==> src/rtl/h80_uart_tx_if.sv <==
// rtl/h80_uart_tx_if.sv - push/status/serial bundle between the io decoder and h80_uart_tx
//
// Purpose: groups the byte-push handshake, status readback and serial line.
//   master: io port decoder side (drives wr_en/wr_data/clr_ovf)
//   slave : h80_uart_tx side (drives wr_ready/fifo_count/busy/overflow/tx)
// Signals:
//   wr_en      push request
//   wr_data    byte to push
//   wr_ready   1 = FIFO not full
//   fifo_count bytes queued, excluding the byte being shifted
//   busy       FSM active or bytes queued
//   overflow   sticky push-while-full flag
//   clr_ovf    clears overflow (a same-cycle set wins)
//   tx         serial line, idle high
// FIFO_DEPTH must match the FIFO_DEPTH of the attached h80_uart_tx.

interface h80_uart_tx_if #(
  parameter int FIFO_DEPTH = 8
);
  logic                        wr_en;
  logic [7:0]                  wr_data;
  logic                        wr_ready;
  logic [$clog2(FIFO_DEPTH):0] fifo_count;
  logic                        busy;
  logic                        overflow;
  logic                        clr_ovf;
  logic                        tx;

  modport master (
    output wr_en, wr_data, clr_ovf,
    input  wr_ready, fifo_count, busy, overflow, tx
  );

  modport slave (
    input  wr_en, wr_data, clr_ovf,
    output wr_ready, fifo_count, busy, overflow, tx
  );
endinterface

==> src/rtl/h80_uart_tx.sv <==
// rtl/h80_uart_tx.sv - buffered 8N1/8E1 UART transmitter on the sysclk domain
//
// Purpose: FIFO-buffered serial transmitter fed one byte per OUT instruction by
//   the io port decoder; status returns to the decoder for IN reads.
// Parameters:
//   BAUD_DIV   sysclk cycles per bit, 2..65535
//   FIFO_DEPTH byte entries, power of two, 2..256
// Ports:
//   i_clk      sysclk, all state on posedge
//   i_reset    asynchronous active-high reset, clears all state
//   io_uart    h80_uart_tx_if.slave (push handshake, status, tx line)
// Configuration macro:
//   H80_UART_PARITY_EN  adds an even parity bit between data and stop (8E1)

module h80_uart_tx #(
  parameter int BAUD_DIV   = 234,
  parameter int FIFO_DEPTH = 8
) (
  input  logic         i_clk,
  input  logic         i_reset,
  h80_uart_tx_if.slave io_uart
);

  localparam int             AW         = $clog2(FIFO_DEPTH);
  localparam int             CW         = AW + 1;
  localparam logic [CW-1:0]  COUNT_FULL = CW'(FIFO_DEPTH);
  localparam logic [15:0]    TIMER_MAX  = 16'(BAUD_DIV - 1);

  typedef enum logic [2:0] {
    S_IDLE   = 3'd0,
    S_START  = 3'd1,
    S_DATA   = 3'd2,
`ifdef H80_UART_PARITY_EN
    S_PARITY = 3'd4,
`endif
    S_STOP   = 3'd3
  } state_t;

  // FIFO storage and control
  logic [7:0]    r_mem [FIFO_DEPTH];
  logic [AW-1:0] r_wr_ptr;
  logic [AW-1:0] r_rd_ptr;
  logic [CW-1:0] r_count;
  logic          r_ovf;

  // transmitter state
  state_t        r_state;
  state_t        w_state_nxt;
  logic [15:0]   r_timer;
  logic [2:0]    r_bit_idx;
  logic [7:0]    r_shreg;
  logic          r_tx;
`ifdef H80_UART_PARITY_EN
  logic          r_par;
`endif

  logic          w_full;
  logic          w_push;
  logic          w_pop;
  logic          w_shift;
  logic          w_tx_nxt;
  logic          w_tick;
  logic          w_last_bit;
  logic          w_have_data;
  logic [7:0]    w_rd_data;

  // Fullness comes from the registered count only, so a pop in the same
  // cycle never opens room for a push into a full FIFO.
  assign w_full      = (r_count == COUNT_FULL);
  assign w_push      = io_uart.wr_en && !w_full;
  assign w_have_data = (r_count != '0);
  assign w_rd_data   = r_mem[r_rd_ptr];
  assign w_tick      = (r_timer == 16'd0);
  assign w_last_bit  = (r_bit_idx == 3'd7);

  always_ff @(posedge i_clk) begin
    if (w_push) begin
      r_mem[r_wr_ptr] <= io_uart.wr_data;
    end
  end

  always_ff @(posedge i_clk or posedge i_reset) begin
    if (i_reset) begin
      r_wr_ptr <= '0;
      r_rd_ptr <= '0;
      r_count  <= '0;
      r_ovf    <= 1'b0;
    end else begin
      if (w_push) begin
        r_wr_ptr <= r_wr_ptr + AW'(1);
      end
      if (w_pop) begin
        r_rd_ptr <= r_rd_ptr + AW'(1);
      end
      case ({w_push, w_pop})
        2'b10:   r_count <= r_count + CW'(1);
        2'b01:   r_count <= r_count - CW'(1);
        default: r_count <= r_count;
      endcase
      // A rejected push outranks a clear in the same cycle.
      if (io_uart.wr_en && w_full) begin
        r_ovf <= 1'b1;
      end else if (io_uart.clr_ovf) begin
        r_ovf <= 1'b0;
      end
    end
  end

  always_ff @(posedge i_clk or posedge i_reset) begin
    if (i_reset) begin
      r_state <= S_IDLE;
    end else begin
      r_state <= w_state_nxt;
    end
  end

  always_comb begin
    w_state_nxt = r_state;
    case (r_state)
      S_IDLE: begin
        if (w_have_data) w_state_nxt = S_START;
      end
      S_START: begin
        if (w_tick) w_state_nxt = S_DATA;
      end
      S_DATA: begin
        if (w_tick && w_last_bit) begin
`ifdef H80_UART_PARITY_EN
          w_state_nxt = S_PARITY;
`else
          w_state_nxt = S_STOP;
`endif
        end
      end
`ifdef H80_UART_PARITY_EN
      S_PARITY: begin
        if (w_tick) w_state_nxt = S_STOP;
      end
`endif
      S_STOP: begin
        // Chain straight into the next start bit so frames run back to back.
        if (w_tick) w_state_nxt = w_have_data ? S_START : S_IDLE;
      end
      default: w_state_nxt = S_IDLE;
    endcase
  end

  // tx is registered: this block picks the level for the next bit period,
  // which the datapath register applies on the same edge as the state change.
  always_comb begin
    w_pop    = 1'b0;
    w_shift  = 1'b0;
    w_tx_nxt = r_tx;
    case (r_state)
      S_IDLE: begin
        if (w_have_data) begin
          w_pop    = 1'b1;
          w_tx_nxt = 1'b0;
        end
      end
      S_START: begin
        if (w_tick) w_tx_nxt = r_shreg[0];
      end
      S_DATA: begin
        if (w_tick) begin
          if (w_last_bit) begin
`ifdef H80_UART_PARITY_EN
            w_tx_nxt = r_par;
`else
            w_tx_nxt = 1'b1;
`endif
          end else begin
            // shreg[1] becomes shreg[0] on this edge
            w_shift  = 1'b1;
            w_tx_nxt = r_shreg[1];
          end
        end
      end
`ifdef H80_UART_PARITY_EN
      S_PARITY: begin
        if (w_tick) w_tx_nxt = 1'b1;
      end
`endif
      S_STOP: begin
        if (w_tick && w_have_data) begin
          w_pop    = 1'b1;
          w_tx_nxt = 1'b0;
        end else if (w_tick) begin
          w_tx_nxt = 1'b1;
        end
      end
      default: w_tx_nxt = 1'b1;
    endcase
  end

  // The timer sits at TIMER_MAX while idle and reloads on every tick, so each
  // bit period starts with a full count without a separate load strobe.
  always_ff @(posedge i_clk or posedge i_reset) begin
    if (i_reset) begin
      r_tx      <= 1'b1;
      r_timer   <= TIMER_MAX;
      r_bit_idx <= 3'd0;
      r_shreg   <= 8'd0;
`ifdef H80_UART_PARITY_EN
      r_par     <= 1'b0;
`endif
    end else begin
      r_tx    <= w_tx_nxt;
      r_timer <= (w_tick || (r_state == S_IDLE)) ? TIMER_MAX : (r_timer - 16'd1);
      if (w_pop) begin
        r_shreg   <= w_rd_data;
        r_bit_idx <= 3'd0;
`ifdef H80_UART_PARITY_EN
        r_par     <= ^w_rd_data;
`endif
      end else if (w_shift) begin
        r_shreg   <= {1'b0, r_shreg[7:1]};
        r_bit_idx <= r_bit_idx + 3'd1;
      end
    end
  end

  assign io_uart.wr_ready   = !w_full;
  assign io_uart.fifo_count = r_count;
  assign io_uart.busy       = (r_state != S_IDLE) || w_have_data;
  assign io_uart.overflow   = r_ovf;
  assign io_uart.tx         = r_tx;

endmodule
==> src/flat_wrapper.sv <==
// flat-port wrapper written by rule: the top's interface ports become plain ports
module h80_uart_tx_flat 
#(
  parameter int BAUD_DIV   = 234,
  parameter int FIFO_DEPTH = 8
)
  (i_clk, i_reset, io_uart_wr_en, io_uart_wr_data, io_uart_clr_ovf, io_uart_wr_ready, io_uart_fifo_count, io_uart_busy, io_uart_overflow, io_uart_tx);
  h80_uart_tx_if #(.FIFO_DEPTH(FIFO_DEPTH)) io_uart_i ();
  input  logic i_clk;
  input  logic i_reset;
  input wire logic [$bits(io_uart_i.wr_en)-1:0] io_uart_wr_en;
  input wire logic [$bits(io_uart_i.wr_data)-1:0] io_uart_wr_data;
  input wire logic [$bits(io_uart_i.clr_ovf)-1:0] io_uart_clr_ovf;
  output wire logic [$bits(io_uart_i.wr_ready)-1:0] io_uart_wr_ready;
  output wire logic [$bits(io_uart_i.fifo_count)-1:0] io_uart_fifo_count;
  output wire logic [$bits(io_uart_i.busy)-1:0] io_uart_busy;
  output wire logic [$bits(io_uart_i.overflow)-1:0] io_uart_overflow;
  output wire logic [$bits(io_uart_i.tx)-1:0] io_uart_tx;
  assign io_uart_i.wr_en = io_uart_wr_en;
  assign io_uart_i.wr_data = io_uart_wr_data;
  assign io_uart_i.clr_ovf = io_uart_clr_ovf;
  assign io_uart_wr_ready = io_uart_i.wr_ready;
  assign io_uart_fifo_count = io_uart_i.fifo_count;
  assign io_uart_busy = io_uart_i.busy;
  assign io_uart_overflow = io_uart_i.overflow;
  assign io_uart_tx = io_uart_i.tx;
  h80_uart_tx #(.BAUD_DIV(BAUD_DIV), .FIFO_DEPTH(FIFO_DEPTH)) u_core (.i_clk(i_clk), .i_reset(i_reset), .io_uart(io_uart_i));
endmodule
==> config.mk <==
export PLATFORM = asap7
export DESIGN_NAME = h80_uart_tx_flat
export DESIGN_NICKNAME = d
export VERILOG_FILES = /design/src/rtl/h80_uart_tx_if.sv /design/src/rtl/h80_uart_tx.sv /design/src/flat_wrapper.sv
export SDC_FILE = /design/constraint.sdc
export NUM_CORES = 1
export LEC_CHECK = 0
export BUFFER_PORTS_ARGS = -buffer_cell BUFx2_ASAP7_75t_R
export CAP_MARGIN = 20
export CORE_MARGIN = 1.5
export CORE_UTILIZATION = 60
export CORNER = TC
export CTS_CLUSTER_DIAMETER = 5
export DETAILED_ROUTE_END_ITERATION = 6
export PLACE_DENSITY = 0.8
export SYNTH_ARGS = -nofsm -noshare
export SYNTH_HDL_FRONTEND = slang
export SYNTH_SLANG_ARGS = --single-unit
==> constraint.sdc <==
# times in ps, capacitances in fF
create_clock -name i_clk -period 551 [get_ports i_clk]
set_input_delay 137.75 -clock i_clk [delete_from_list [all_inputs] [get_ports i_clk]]
set_output_delay 137.75 -clock i_clk [all_outputs]
set_load 3 [all_outputs]
# Word-level counts from Yosys, hierarchy flattened
# Memories as Yosys holds them, arrays and structs flattened.
# Cells that the tools add are included.
# totals
ramBits	64
memories	1
regBits	42
input_bits	12
# op_classes
muxes	29
eq_ne	13
add_sub_neg	6
n_reduce_logical	16
# mem_list
name	depth	word_bits	read_ports	rd_ports_with_merged_regs	wr	line	rtl
u_core.r_mem	8	8	1	0	1	h80_uart_tx.sv:40	logic [7:0] r_mem [FIFO_DEPTH];
# op_table
cell	count
$mux W3	6
$logic_not A16 Y1	1
$mux W1	16
$mux W16	1
$mux W8	2
$sub A16 B1 Y16 const B	1
$pmux W3 S4	1
$ne A2 B1 Y1 const B	5
$add A3 B1 Y3 const B	3
$pmux W4 S2	1
$reduce_and A4 Y1	2
$eq A3 B2 Y1 const B	2
$reduce_bool A2 Y1	3
$add A4 B1 Y4 const B	1
$eq A4 B4 Y1 const B	1
$logic_and A1 B1 Y1	4
$pmux W1 S4	1
$reduce_bool A4 Y1	1
$sub A4 B1 Y4 const B	1
$eq A3 B1 Y1 const B	1
$eq A3 B3 Y1 const B	1
$logic_not A3 Y1	1
$ne A3 B1 Y1 const B	1
$reduce_bool A3 Y1	1
5 further kinds	6

# Depth between registers and ports, before layout
# depth
word_depth	6
ltp_mapped	9
mapped_depth_nobuf	7

# Worst setup path before layout
# Ideal clock, no wire load.
# synth_path
path_type	input -> register
start	in io_uart_wr_en
end	reg u_core.r_count[2] (netlist: u_core.io_uart.fifo_count[2])
n_path_buf	1
setup_slack_ps	206.1
cell_stages	7
t_arrival_ps	317.0
setup_time_ps	27.9
path_cell_list	OAI21x1 > OA211x2 > BUFx3 > FAx1 > NOR2x1 > AO32x1 > XNOR2x1
# synth_between
elab_chain_len	3
# synth_lines
item	line	rtl
start: declaration	flat_wrapper.sv:11	input wire logic [$bits(io_uart_i.wr_en)-1:0] io_uart_wr_en;
$logic_and A1 B1 Y1 (*)	h80_uart_tx.sv:70	assign w_push = io_uart.wr_en && !w_full;
$eq A2 B1 Y1 or $eq A2 B2 Y1 (tied branches)	h80_uart_tx.sv:95	case ({w_push, w_pop})
$pmux W4 S2 or $reduce_bool A2 Y1 (tied branches)	n/a	
end signal: assignment	h80_uart_tx.sv:96	2'b10: r_count <= r_count + CW'(1);
end signal: assignment	h80_uart_tx.sv:97	2'b01: r_count <= r_count - CW'(1);
end signal: assignment	h80_uart_tx.sv:98	default: r_count <= r_count;
end: declaration	h80_uart_tx.sv:43	logic [CW-1:0] r_count;
# Mark *: on every way between the ends. The rest lies on a longest branch, timed or not.
# A chain may end at the register's enable or synchronous reset.

# Worst setup path after layout
# layout_path
start	reg u_core.r_state[0]
end	out io_uart_busy
# layout_between
elab_chain_len	2
# layout_lines
item	line	rtl
start: declaration	h80_uart_tx.sv:47	state_t r_state;
start signal: assignment	h80_uart_tx.sv:113	r_state <= w_state_nxt;
$reduce_bool A3 Y1	h80_uart_tx.sv:225	assign io_uart.busy = (r_state != S_IDLE) || w_have_data;
$logic_or A1 B1 Y1	h80_uart_tx.sv:225	
end: declaration	flat_wrapper.sv:16	output wire logic [$bits(io_uart_i.busy)-1:0] io_uart_busy;
# Every way passes these cells.

==> qor.txt <==
count of state elements after synthesis: 105
endpoints failing setup: 0
placeable core region: 124 sq um
main combinational cell family by area after synthesis: simple AND/OR/NAND/NOR gates
mean routed wirelength per cell: 1.81 um
Filler Cell Count: 639
routed via count: 4,701
synthesized instance count: 554
total I/O pin count: 20
hold-fix buffers at CTS: 0
Critical Path RT: 413 ps
number of global-route vias before repair: 4,492
diode count: 0
Yosys warning count: 1
Final #Nets: 603
distinct cell type count after synthesis: 36
fin crit share: 73.5%
Pint: 0.556 mW
switching power summed over all nets: 0.258 mW
worst slack, placed: 178 ps
Post-synth top flop: DFFHQNx1_ASAP7_75t_R
DR DRC count: 0
type of the worst setup path: reg2out
total power divided by cell area: 10,200 nW/um^2
final wirelength: 1230 um
Critical Path End Type: output pin
buffers inserted during post-CTS setup optimization: 0
detail-routed via count per cell: 6.94
signal arrival time at the worst endpoint: 267 ps
die height: 14.2 um
die boundary width: 14.2 um
kind of launch point of the worst setup path: flip-flop
maximum number of pins on one net before global-route repair: 67
worst-path maximum fanout: 13
cells taking the most area after synthesis: DFFHQNx1_ASAP7_75t_R (25%), DFFASRHQNx1_ASAP7_75t_R (21%), NOR2x1_ASAP7_75t_R (7.1%)
Worst slew margin: 30.7%
weighted congestion reported at the end of routability-driven placement: 0.522
IR drop worst, VDD: 7.05 mV
first-pass GRT wire length: 2050 um
Global Route Usage Sum: 7.84%
area fraction of the dominant cell type after synthesis: 24.7%
Logic pwr share: 33.5%
cell types with the highest counts after synthesis: DFFHQNx1_ASAP7_75t_R (64), NOR2x1_ASAP7_75t_R (61), INVx1_ASAP7_75t_R (58)
ordered list of cells on the worst path: AND2x2, NAND2x1, BUFx2
clock tree root driver cell: BUFx4_ASAP7_75t_R
summed instance area of the synthesized netlist: 75.6 sq um
area added between synthesis and finish: 5.84%
post-synthesis xor/xnor area fraction: 4.07%
port bufs: 19
total CTS buffers: 9
number of cells upsized or downsized after cts: 0
area fraction in and, or, nand and nor cells after synthesis: 24.7%
TritonCTS clock tree: built
number of max-cap violations: 0
initial detailed-routing violation count: 144
H-tree depth: 3
clock transition time at the flip-flop clock pins of the worst setup and hold paths: 30 ps
clock sinks: 105
outcome: complete, no violations
global route total overflow: 0
fraction of final layout cells sized beyond drive strength 1: 25.2%
Fmax achieved: 2470 MHz
clock network power share: 16.1%
post-layout power: 0.815 mW
Worst Max-Slew Pin Slew: 222 ps
number of cell rows: 41
Detailed Routing Iterations Pass 1: 4
Switching Fraction: 31.7%
largest area contributor in the netlist: DFFHQNx1_ASAP7_75t_R
Detailed Place HPWL: 856 um
count of pins over their slew limit: 0
antenna viol nets, final: 0
multi-input gate area in the final layout: 35.6 sq um
Flop pwr share: 50.4%
effective utilization at floorplan: 61.1%
final hold viol count: 0
buffers from clock root to sink, at most: 2
area used by sequential logic in the layout: 34.2 sq um
average cell area after synthesis: 0.137 sq um
Leak Pwr: 62.6 nW
clock skew: 5.52 ps
complex-gate fraction of the synthesized area: 18.0%
die outline area: 202 sq um
sequential cell area fraction in the yosys report: 45.2%
class of the most critical hold timing path: reg2reg
clock latency reported for the late side of the worst-skew pair: 68 ps
worst path setup slack after routing: 146 ps
leading cell type by number of instances after synthesis: DFFHQNx1_ASAP7_75t_R
Cells after DPL: 661
Finished Layout Cells: 677
cell at the slowest stage of the critical path: DFFASRHQNx1_ASAP7_75t_R
longest individual stage delay on the worst path: 90 ps
adder-cell share of the synthesized area: 0.270%
fraction of registers with async set or reset after synthesis: 39.0%
unrepaired setup endpoints after global routing: false
final sum of negative setup slack: 0 ps
time the final worst path needs with I/O delays and setup: 405 ps
[kinds of logic after synthesis]
| family | count (synthesis) |
|---|---|
| flops | 105 |
| xor+xnor | 19 |
| simple gates | 203 |
| buf+inv | 95 |
| fa+ha+maj | 1 |
| other cells | 1 |
| compound gates | 130 |
[worst paths after layout]
| path | start | to | slack, ps | cells after the start |
|---|---|---|---|---|
| setup / recovery | u_core.r_state[0]$_DFFE_PP0P_ | io_uart_busy | 146 | 3 |
| hold / removal | u_core.io_uart.overflow$_DFFE_PP0P_ | u_core.io_uart.overflow$_DFFE_PP0P_ | 58 | 1 |
| max in group asynchronous | i_reset | u_core.io_uart.fifo_count[0]$_DFFE_PP0P_ | 323 | 3 |
| setup reg to reg | u_core.r_timer[0]$_DFF_PP1_ | u_core.io_uart.fifo_count[2]$_DFFE_PP0P_ | 174 | 7 |
| hold reg to reg | u_core.io_uart.overflow$_DFFE_PP0P_ | u_core.io_uart.overflow$_DFFE_PP0P_ | 58 | 1 |
| min in group asynchronous | i_reset | u_core.r_shreg[7]$_DFFE_PP0P_ | 116 | 2 |
[metrics by stage]
step / instance area [sq um] / hold WS [ps] / utilization, %
after floorplan: 77.4 / 54.7 / -
after detailed placement: 78.2 / 59.1 / 63.2
after global routing: 80.1 / 58.6 / 64.7
final: 80.1 / 58.3 / 64.7
after global placement: 78.2 / 55.8 / 63.2
after CTS: 80.1 / 57.7 / 64.7
[state kept, by name (all words and copies together), names as in the netlist]
register and flops:
u_core.io_uart.fifo_count 4, u_core.r_wr_ptr 3, u_core.r_state 2, u_core.r_shreg 8, u_core.io_uart.tx 1, u_core.r_mem 64
u_core.r_bit_idx 3, u_core.r_rd_ptr 3, u_core.io_uart.overflow 1, u_core.r_timer 16
[cells in the final DEF (no fill, tap or decap), types with 2 or more instances in the layout]
| cell type | instances |
|---|---|
| OAI21x1_ASAP7_75t_R | 3 |
| AND4x1_ASAP7_75t_R | 6 |
| AND4x2_ASAP7_75t_R | 4 |
| DFFHQNx1_ASAP7_75t_R | 64 |
| NAND2x1_ASAP7_75t_R | 54 |
| AND2x2_ASAP7_75t_R | 19 |
| XNOR2x2_ASAP7_75t_R | 16 |
| XNOR2x1_ASAP7_75t_R | 2 |
| BUFx2_ASAP7_75t_R | 21 |
| AO32x1_ASAP7_75t_R | 2 |
| OR4x1_ASAP7_75t_R | 5 |
| AOI211x1_ASAP7_75t_R | 2 |
| NOR2x1_ASAP7_75t_R | 61 |
| OR3x1_ASAP7_75t_R | 22 |
| AND5x1_ASAP7_75t_R | 4 |
| AO221x1_ASAP7_75t_R | 7 |
| OA211x2_ASAP7_75t_R | 35 |
| OA21x2_ASAP7_75t_R | 27 |
| DFFASRHQNx1_ASAP7_75t_R | 41 |
| AO21x1_ASAP7_75t_R | 51 |
| AOI21x1_ASAP7_75t_R | 2 |
| BUFx3_ASAP7_75t_R | 3 |
| TIEHIx1_ASAP7_75t_R | 41 |
| AND3x1_ASAP7_75t_R | 17 |
| INVx1_ASAP7_75t_R | 58 |
| OR2x2_ASAP7_75t_R | 4 |
| BUFx4_ASAP7_75t_R | 9 |
| NOR2x2_ASAP7_75t_R | 3 |
| INVx5_ASAP7_75t_R | 2 |
[layer usage]
| metal | GRT usage [%] | vias to the layer above | routed length, um |
|---|---|---|---|
| M1 | - | 1866 | - |
| M2 | 17.2 | 2584 | 466 |
| M3 | 16.8 | 219 | 644 |
| M4 | 1.74 | 32 | 87 |
| M5 | 2.29 | 0 | 27 |
| M6 | 0 | 0 | 0 |
| M7 | 0 | - | 0 |
[cell type report]
| cell class | instances | area share (%) |
|---|---|---|
| multi-input combinational | 353 | 44.5 |
| sequential | 105 | 42.7 |
| inverter | 58 | 3.17 |
| tap | 82 | 2.99 |
| tie | 41 | 2.24 |
| timing repair buffer | 22 | 2.06 |
| clock buffer | 13 | 2.02 |
| clock inverter | 3 | 0.328 |
[power by group through the flow]
stage	logic, mW	registers [mW]	clock network (mW)
6_report	0.273	0.410	0.131
5_1_grt	0.289	0.416	0.139
4_1_cts	0.273	0.410	0.133
3_5_place_dp	0.271	0.419	0
3_3_place_gp	0.267	0.418	0
2_1_floorplan	0.262	0.409	0
[worst max-delay path: cells and delay by family (launching register included)]
family	cells	cell delay, ps
flops	1	90
simple gates	2	82
buf+inv	1	28
Power figures use the tool's default switching activity.
